## src/rtl/monit_buf_pkg.sv

```systemverilog
// Shared types and helpers for the monitoring-path buffer scheduler.
package monit_buf_pkg;

  localparam int CH_MAX = 8;

  typedef enum logic [1:0] {
    RD_IDLE  = 2'd0,
    RD_ISSUE = 2'd1,
    RD_DATA  = 2'd2
  } rd_state_t;

  // Index width for n items; never below 1 so a 1-bit index still exists.
  function automatic int clog2(input int n);
    int r;
    r = 0;
    while ((1 << r) < n) r++;
    return (r < 1) ? 1 : r;
  endfunction

endpackage

```

## src/rtl/rr_arbiter.sv

```systemverilog
// Combinational round-robin pick: first eligible channel after the last winner.
module rr_arbiter
  import monit_buf_pkg::*;
#(
  parameter int NUM_CH = 4,
  parameter int IDX_W  = clog2(NUM_CH)
) (
  input  logic [NUM_CH-1:0] eligible,
  input  logic [IDX_W-1:0]  last,
  output logic [NUM_CH-1:0] grant,
  output logic [IDX_W-1:0]  grant_idx,
  output logic              grant_valid
);

  logic [IDX_W-1:0] idx;

  // Scan farthest-first so the nearest eligible channel after last wins.
  always_comb begin
    grant       = '0;
    grant_idx   = '0;
    grant_valid = 1'b0;
    idx         = '0;
    for (int i = NUM_CH; i >= 1; i--) begin
      idx = IDX_W'((int'(last) + i) % NUM_CH);
      if (eligible[idx]) begin
        grant       = '0;
        grant[idx]  = 1'b1;
        grant_idx   = idx;
        grant_valid = 1'b1;
      end
    end
  end

endmodule

```

## src/rtl/monit_buf_sched.sv

```systemverilog
// Write/read scheduler in front of one dataBuffer: round-robin write arbitration,
// single-outstanding read sequencing and an exact shadow occupancy count.
module monit_buf_sched
  import monit_buf_pkg::*;
#(
  parameter int NUM_CH               = 4,
  parameter int BUFFER_LENGTH        = 32,
  parameter int CNT_WIDTH            = 6,
  parameter int VARIABLE_LENGTH_BITS = 32
) (
  input  logic                                   clk,
  input  logic                                   rst,
  input  logic [NUM_CH-1:0]                      ch_req,
  input  logic [NUM_CH*VARIABLE_LENGTH_BITS-1:0] ch_data,
  output logic [NUM_CH-1:0]                      ch_grant,
  output logic                                   buf_wr_enable,
  output logic [VARIABLE_LENGTH_BITS-1:0]        buf_in,
  output logic                                   buf_rd_enable,
  input  logic [VARIABLE_LENGTH_BITS-1:0]        buf_out,
  output logic                                   rd_valid,
  input  logic                                   rd_ready,
  output logic [VARIABLE_LENGTH_BITS-1:0]        rd_data,
  output logic [CNT_WIDTH-1:0]                   occupancy,
  output logic                                   full,
  output logic                                   empty,
  output rd_state_t                              rd_state
);

  localparam int IDX_W = clog2(NUM_CH);

  logic [CNT_WIDTH-1:0]            occ_next;
  logic [NUM_CH-1:0]               eligible;
  logic [NUM_CH-1:0]               arb_grant;
  logic [IDX_W-1:0]                arb_idx;
  logic [IDX_W-1:0]                last;
  logic                            arb_valid;
  logic                            wr_ok;
  logic [VARIABLE_LENGTH_BITS-1:0] sel_word;

  // Count dataBuffer will hold after the coming edge.
  assign occ_next = occupancy + CNT_WIDTH'(buf_wr_enable) - CNT_WIDTH'(buf_rd_enable);
  assign eligible = ch_req & ~ch_grant;
  assign wr_ok    = arb_valid && (occ_next < CNT_WIDTH'(BUFFER_LENGTH));
  assign full     = (occupancy == CNT_WIDTH'(BUFFER_LENGTH));
  assign empty    = (occupancy == '0);

  // Consumer handshake: rd_valid rises with a fresh word, rd_data stays stable while
  // rd_valid && !rd_ready, and the word is consumed on an edge with rd_valid && rd_ready.
  assign rd_data  = rd_valid ? buf_out : '0;

  rr_arbiter #(
    .NUM_CH(NUM_CH),
    .IDX_W (IDX_W)
  ) u_arb (
    .eligible   (eligible),
    .last       (last),
    .grant      (arb_grant),
    .grant_idx  (arb_idx),
    .grant_valid(arb_valid)
  );

  always_comb begin
    sel_word = '0;
    for (int i = 0; i < NUM_CH; i++) begin
      if (arb_idx == IDX_W'(i)) sel_word = ch_data[i*VARIABLE_LENGTH_BITS +: VARIABLE_LENGTH_BITS];
    end
  end

  always_ff @(posedge clk or posedge rst) begin
    if (rst) begin
      occupancy     <= '0;
      buf_wr_enable <= 1'b0;
      buf_in        <= '0;
      ch_grant      <= '0;
      last          <= IDX_W'(NUM_CH - 1);
    end else begin
      occupancy <= occ_next;
      if (wr_ok) begin
        buf_wr_enable <= 1'b1;
        buf_in        <= sel_word;
        ch_grant      <= arb_grant;
        last          <= arb_idx;
      end else begin
        buf_wr_enable <= 1'b0;
        ch_grant      <= '0;
      end
    end
  end

  // One read in flight at a time, so occ_next seen in RD_IDLE is never reduced by a read.
  always_ff @(posedge clk or posedge rst) begin
    if (rst) begin
      rd_state      <= RD_IDLE;
      buf_rd_enable <= 1'b0;
      rd_valid      <= 1'b0;
    end else begin
      case (rd_state)
        RD_IDLE: begin
          if (occ_next != '0) begin
            rd_state      <= RD_ISSUE;
            buf_rd_enable <= 1'b1;
          end
        end
        RD_ISSUE: begin
          rd_state      <= RD_DATA;
          buf_rd_enable <= 1'b0;
          rd_valid      <= 1'b1;
        end
        RD_DATA: begin
          if (rd_ready) begin
            rd_state <= RD_IDLE;
            rd_valid <= 1'b0;
          end
        end
        default: begin
          rd_state      <= RD_IDLE;
          buf_rd_enable <= 1'b0;
          rd_valid      <= 1'b0;
        end
      endcase
    end
  end

endmodule
```

## config.mk

```make
export PLATFORM = ihp-sg13g2
export DESIGN_NAME = monit_buf_sched
export DESIGN_NICKNAME = d
export VERILOG_FILES = /design/src/rtl/monit_buf_pkg.sv /design/src/rtl/rr_arbiter.sv /design/src/rtl/monit_buf_sched.sv
export SDC_FILE = /design/constraint.sdc
export NUM_CORES = 1
export LEC_CHECK = 0
export BUFFER_PORTS_ARGS = -buffer_cell sg13g2_buf_2
export CAP_MARGIN = 20
export CELL_PAD_IN_SITES_DETAIL_PLACEMENT = 1
export CELL_PAD_IN_SITES_GLOBAL_PLACEMENT = 2
export CORE_ASPECT_RATIO = 0.9
export CORE_MARGIN = 17
export CORE_UTILIZATION = 23
export DETAILED_ROUTE_END_ITERATION = 10
export PLACE_DENSITY_LB_ADDON = 0.05
export REMOVE_ABC_BUFFERS = 1
export SYNTH_ARGS = -nofsm -noshare
export SYNTH_HDL_FRONTEND = slang
export SYNTH_SLANG_ARGS = --single-unit
```

## constraint.sdc

```tcl
create_clock -name clk -period 1.2 [get_ports clk]
set_input_delay 0.24 -clock clk [delete_from_list [all_inputs] [get_ports clk]]
set_output_delay 0.24 -clock clk [all_outputs]
set_load 0.05 [all_outputs]
```

==> flow_metrics.tcl <==
set metrics [dict create \
    status "finished, violations left" \
    failed_checks "negative setup slack" \
    crit_path_top_delay_cell "dfrbpq_1" \
    drtIter0Drc 196 \
    worstPathMaxFanout 7 \
    diodes 0 \
    power_uw 14140 \
    cp_cell_sequence "nor2b_2 > a22oi_1 > mux2_1 > mux2_2 > buf_8 > buf_16 > nor4_2 > a22oi_1" \
    max_slew.worst_pin.slew_ns 0.2459 \
    cp_top_family "multiplexers" \
    place.gp.congestion 0.5862 \
    grt_usage_pct 8.421 \
    fill_cells 2144 \
    dp.cells 822 \
    die-width_um 213.7 \
    portBuffers 247 \
    core_area_um2 28420 \
    postCtsHoldBufs 0 \
    grt_overflow 0 \
    hold_viol_final 0 \
    clkSinkCount 49 \
    cts_buffer_depth 2 \
    ys_seq_elements 49 \
    slew_violations 0 \
    route.metal4.wl_um 269 \
    grt_max_degree 9 \
    vias 4672 \
    synth_area_leader_cell "dfrbpq_1" \
    synthDistinctLibCells 34 \
    vdd_drop_max_uv 15850 \
    drc 0 \
    dp_hpwl_mm 22.94 \
    ys_top_cells_by_area "dfrbpq_1, a221oi_1, inv_1" \
    wirelength_mm 27.14 \
    fp.dieH_um 195.7 \
    max_freq_mhz 725.2 \
    finalSetupViolCount 42 \
    finalWorstSetupSlack_ns -0.1789 \
    crit_type "reg2reg" \
    dp_slack_ns -0.4297 \
    cp.arrival_ns 1.44 \
    clk_pin_slew_worst_paths_ns 0.03 \
    fp.dieArea_um2 41820 \
    rsz0062_at_grt "true" \
    grt_pass1_wl_mm 39.59 \
    wl_per_cell_um 31.20 \
    initial_core_util_pct 23.51 \
    critPathCaptureType "flop" \
    maxCapViolations 0 \
    clock_skew_ns 0.005464 \
    syn_area_per_cell_um2 13.75 \
    top_layer_used "Metal4" \
    power_density_nw_per_um2 1284 \
    fin_crit_sh_pct 114.9 \
    ys_warn_count 1 \
    htreeDepth 3 \
    drive_above_1_share_pct 43.68 \
    clk_latency_ns 0.19 \
    seq_area_frac_synth_pct 35.93 \
    synth_commonest_cells "inv_1, dfrbpq_1, a21oi_1" \
    wl_metal2_mm 14.75 \
    design_area_um2 11020 \
    antenna_found_initial 0 \
    placed_area_um2 9845 \
    leakage_uw 1.088 \
    synth_top_area_share_pct 35.93 \
    cpPeakStageDelay_ns 0.22 \
    critPathLaunchType "flop" \
    syn_to_final_growth_pct 64.87 \
    clockRootBuffer "buf_8" \
    routed-wl-metal3_mm 12.13 \
    fp-row-count 42 \
    instances_no_fill 870 \
    drv_fanout 0 \
    synthFlopType "dfrbpq_1" \
    ant_nets 0 \
    critical_path_required_ns 1.26 \
    maxSlewHeadroom_pct 90.19 \
    vias_per_cell 5.370 \
    cts_tree "done" \
    synthCells 486 \
    io_pins 248 \
    cts_buffers 9 \
    grt_pass1_vias 5256 \
    netlist_area_um2 6682 \
    taps 0 \
    fin_crit_ns 1.379 \
    nets 1032 \
    critical_path_buf_inv_count 2 \
    cp_common_cell "a22oi_1" \
    drt_pre_antenna_iters 4 \
    fin_tns_setup_ns -5.372 \
    yosysMostFrequentCell "inv_1" \
    hold_path_class "in2reg" \
]
## final timing paths
kind / to / slack (ns) / from / cells past startpoint
max: buf_in[8] / -0.18 / buf_rd_enable / 8
min: buf_in[10] / 0.25 / ch_data[10] / 3
max reg2reg: buf_in[8] / -0.18 / buf_rd_enable / 8
min reg2reg: buf_in[18] / 0.29 / buf_in[18] / 2
max in group asynchronous: buf_in[25] / 0.47 / rst / 4
min in group asynchronous: rd_state[0] / 0.34 / rst / 2
## kinds of logic (layout without fill, tap and decap cells)
logic type | Yosys count | count (layout) | share of synthesized area (%)
AOI/OAI and AO/OA | 142 | 142 | 23.12
xor gates and xnor gates | 8 | 8 | 1.738
buffers and inverters | 124 | 508 | 14.45
DFF | 49 | 49 | 35.93
muxes | 6 | 6 | 1.928
and+or+nand+nor | 157 | 157 | 22.84
## report_power, final
part           total, uW  switching [uW]  internal, uW
sequential          3800             360          3440
combinational       9280            5130          4150
clock               1050             483           571
total              14100            5970          8170
## registers in the layout, summed over array words and instances (netlist names)
register       count
buf_wr_enable      1
buf_in            32
ch_grant           4
occupancy          6
rd_state           2
rd_valid           1
buf_rd_enable      1
last               2
## timing repair
action                     in CTS  in global routing
setup buffers                  23                 13
resized for setup              69                 23
pin swaps                      28                 29
setup endpoints to repair      43                 47
## metrics by stage
stage	utilization [%]	hold slack (ns)
5_1_grt	38.76	0.2346
2_1_floorplan	-	0.3780
4_1_cts	38.09	0.2302
6_report	38.76	0.2523
3_3_place_gp	34.61	0.2765
3_5_place_dp	34.64	0.2808
## tightest hold or removal path, stage by stage
cell	delay, ns
buf_2	0.06
a21oi_2	0.05
a22oi_1	0.04
## final cells by class
class | count | area (um^2) | area share [%]
Clock buffer | 9 | 212.3 | 1.927
Clock inverter | 7 | 38.10 | 0.3459
Inverter | 79 | 430.0 | 3.903
Multi-Input combinational cell | 313 | 3538 | 32.11
Sequential cell | 49 | 2410 | 21.87
Timing Repair Buffer | 413 | 4389 | 39.84
## metal layers
| layer | global-route usage (%) | vias up |
|---|---|---|
| Metal2 | 20.55 | 2150 |
| Metal5 | 0 | - |
| Metal4 | 0 | 0 |
| Metal1 | - | 2474 |
| Metal3 | 13.77 | 48 |
## cells in the final DEF (no fill, tap or decap), types with 3 or more instances in the layout
cell type / synthesis / layout
nor4_2: 7 / 9
nand2_1: 19 / 18
xnor2_1: 5 / 5
dfrbpq_2: 0 / 5
xor2_1: 3 / 3
nor2_1: 36 / 28
o21ai_1: 26 / 26
nor3_2: 1 / 3
dfrbpq_1: 49 / 44
nor2b_2: 1 / 5
buf_8: 4 / 34
a21o_1: 9 / 9
nand3b_1: 4 / 4
buf_2: 18 / 270
buf_16: 1 / 12
nand2b_1: 7 / 5
mux2_1: 5 / 4
nor2b_1: 8 / 4
or3_1: 9 / 9
a21oi_1: 43 / 20
nand3_1: 5 / 5
a21oi_2: 0 / 23
inv_1: 79 / 86
a221oi_1: 30 / 30
nor2_2: 2 / 10
buf_4: 10 / 5
and3_1: 7 / 7
a22oi_1: 34 / 34
buf_1: 12 / 101
nand4_1: 9 / 9
and2_1: 35 / 35
Power figures use the tool's default switching activity.
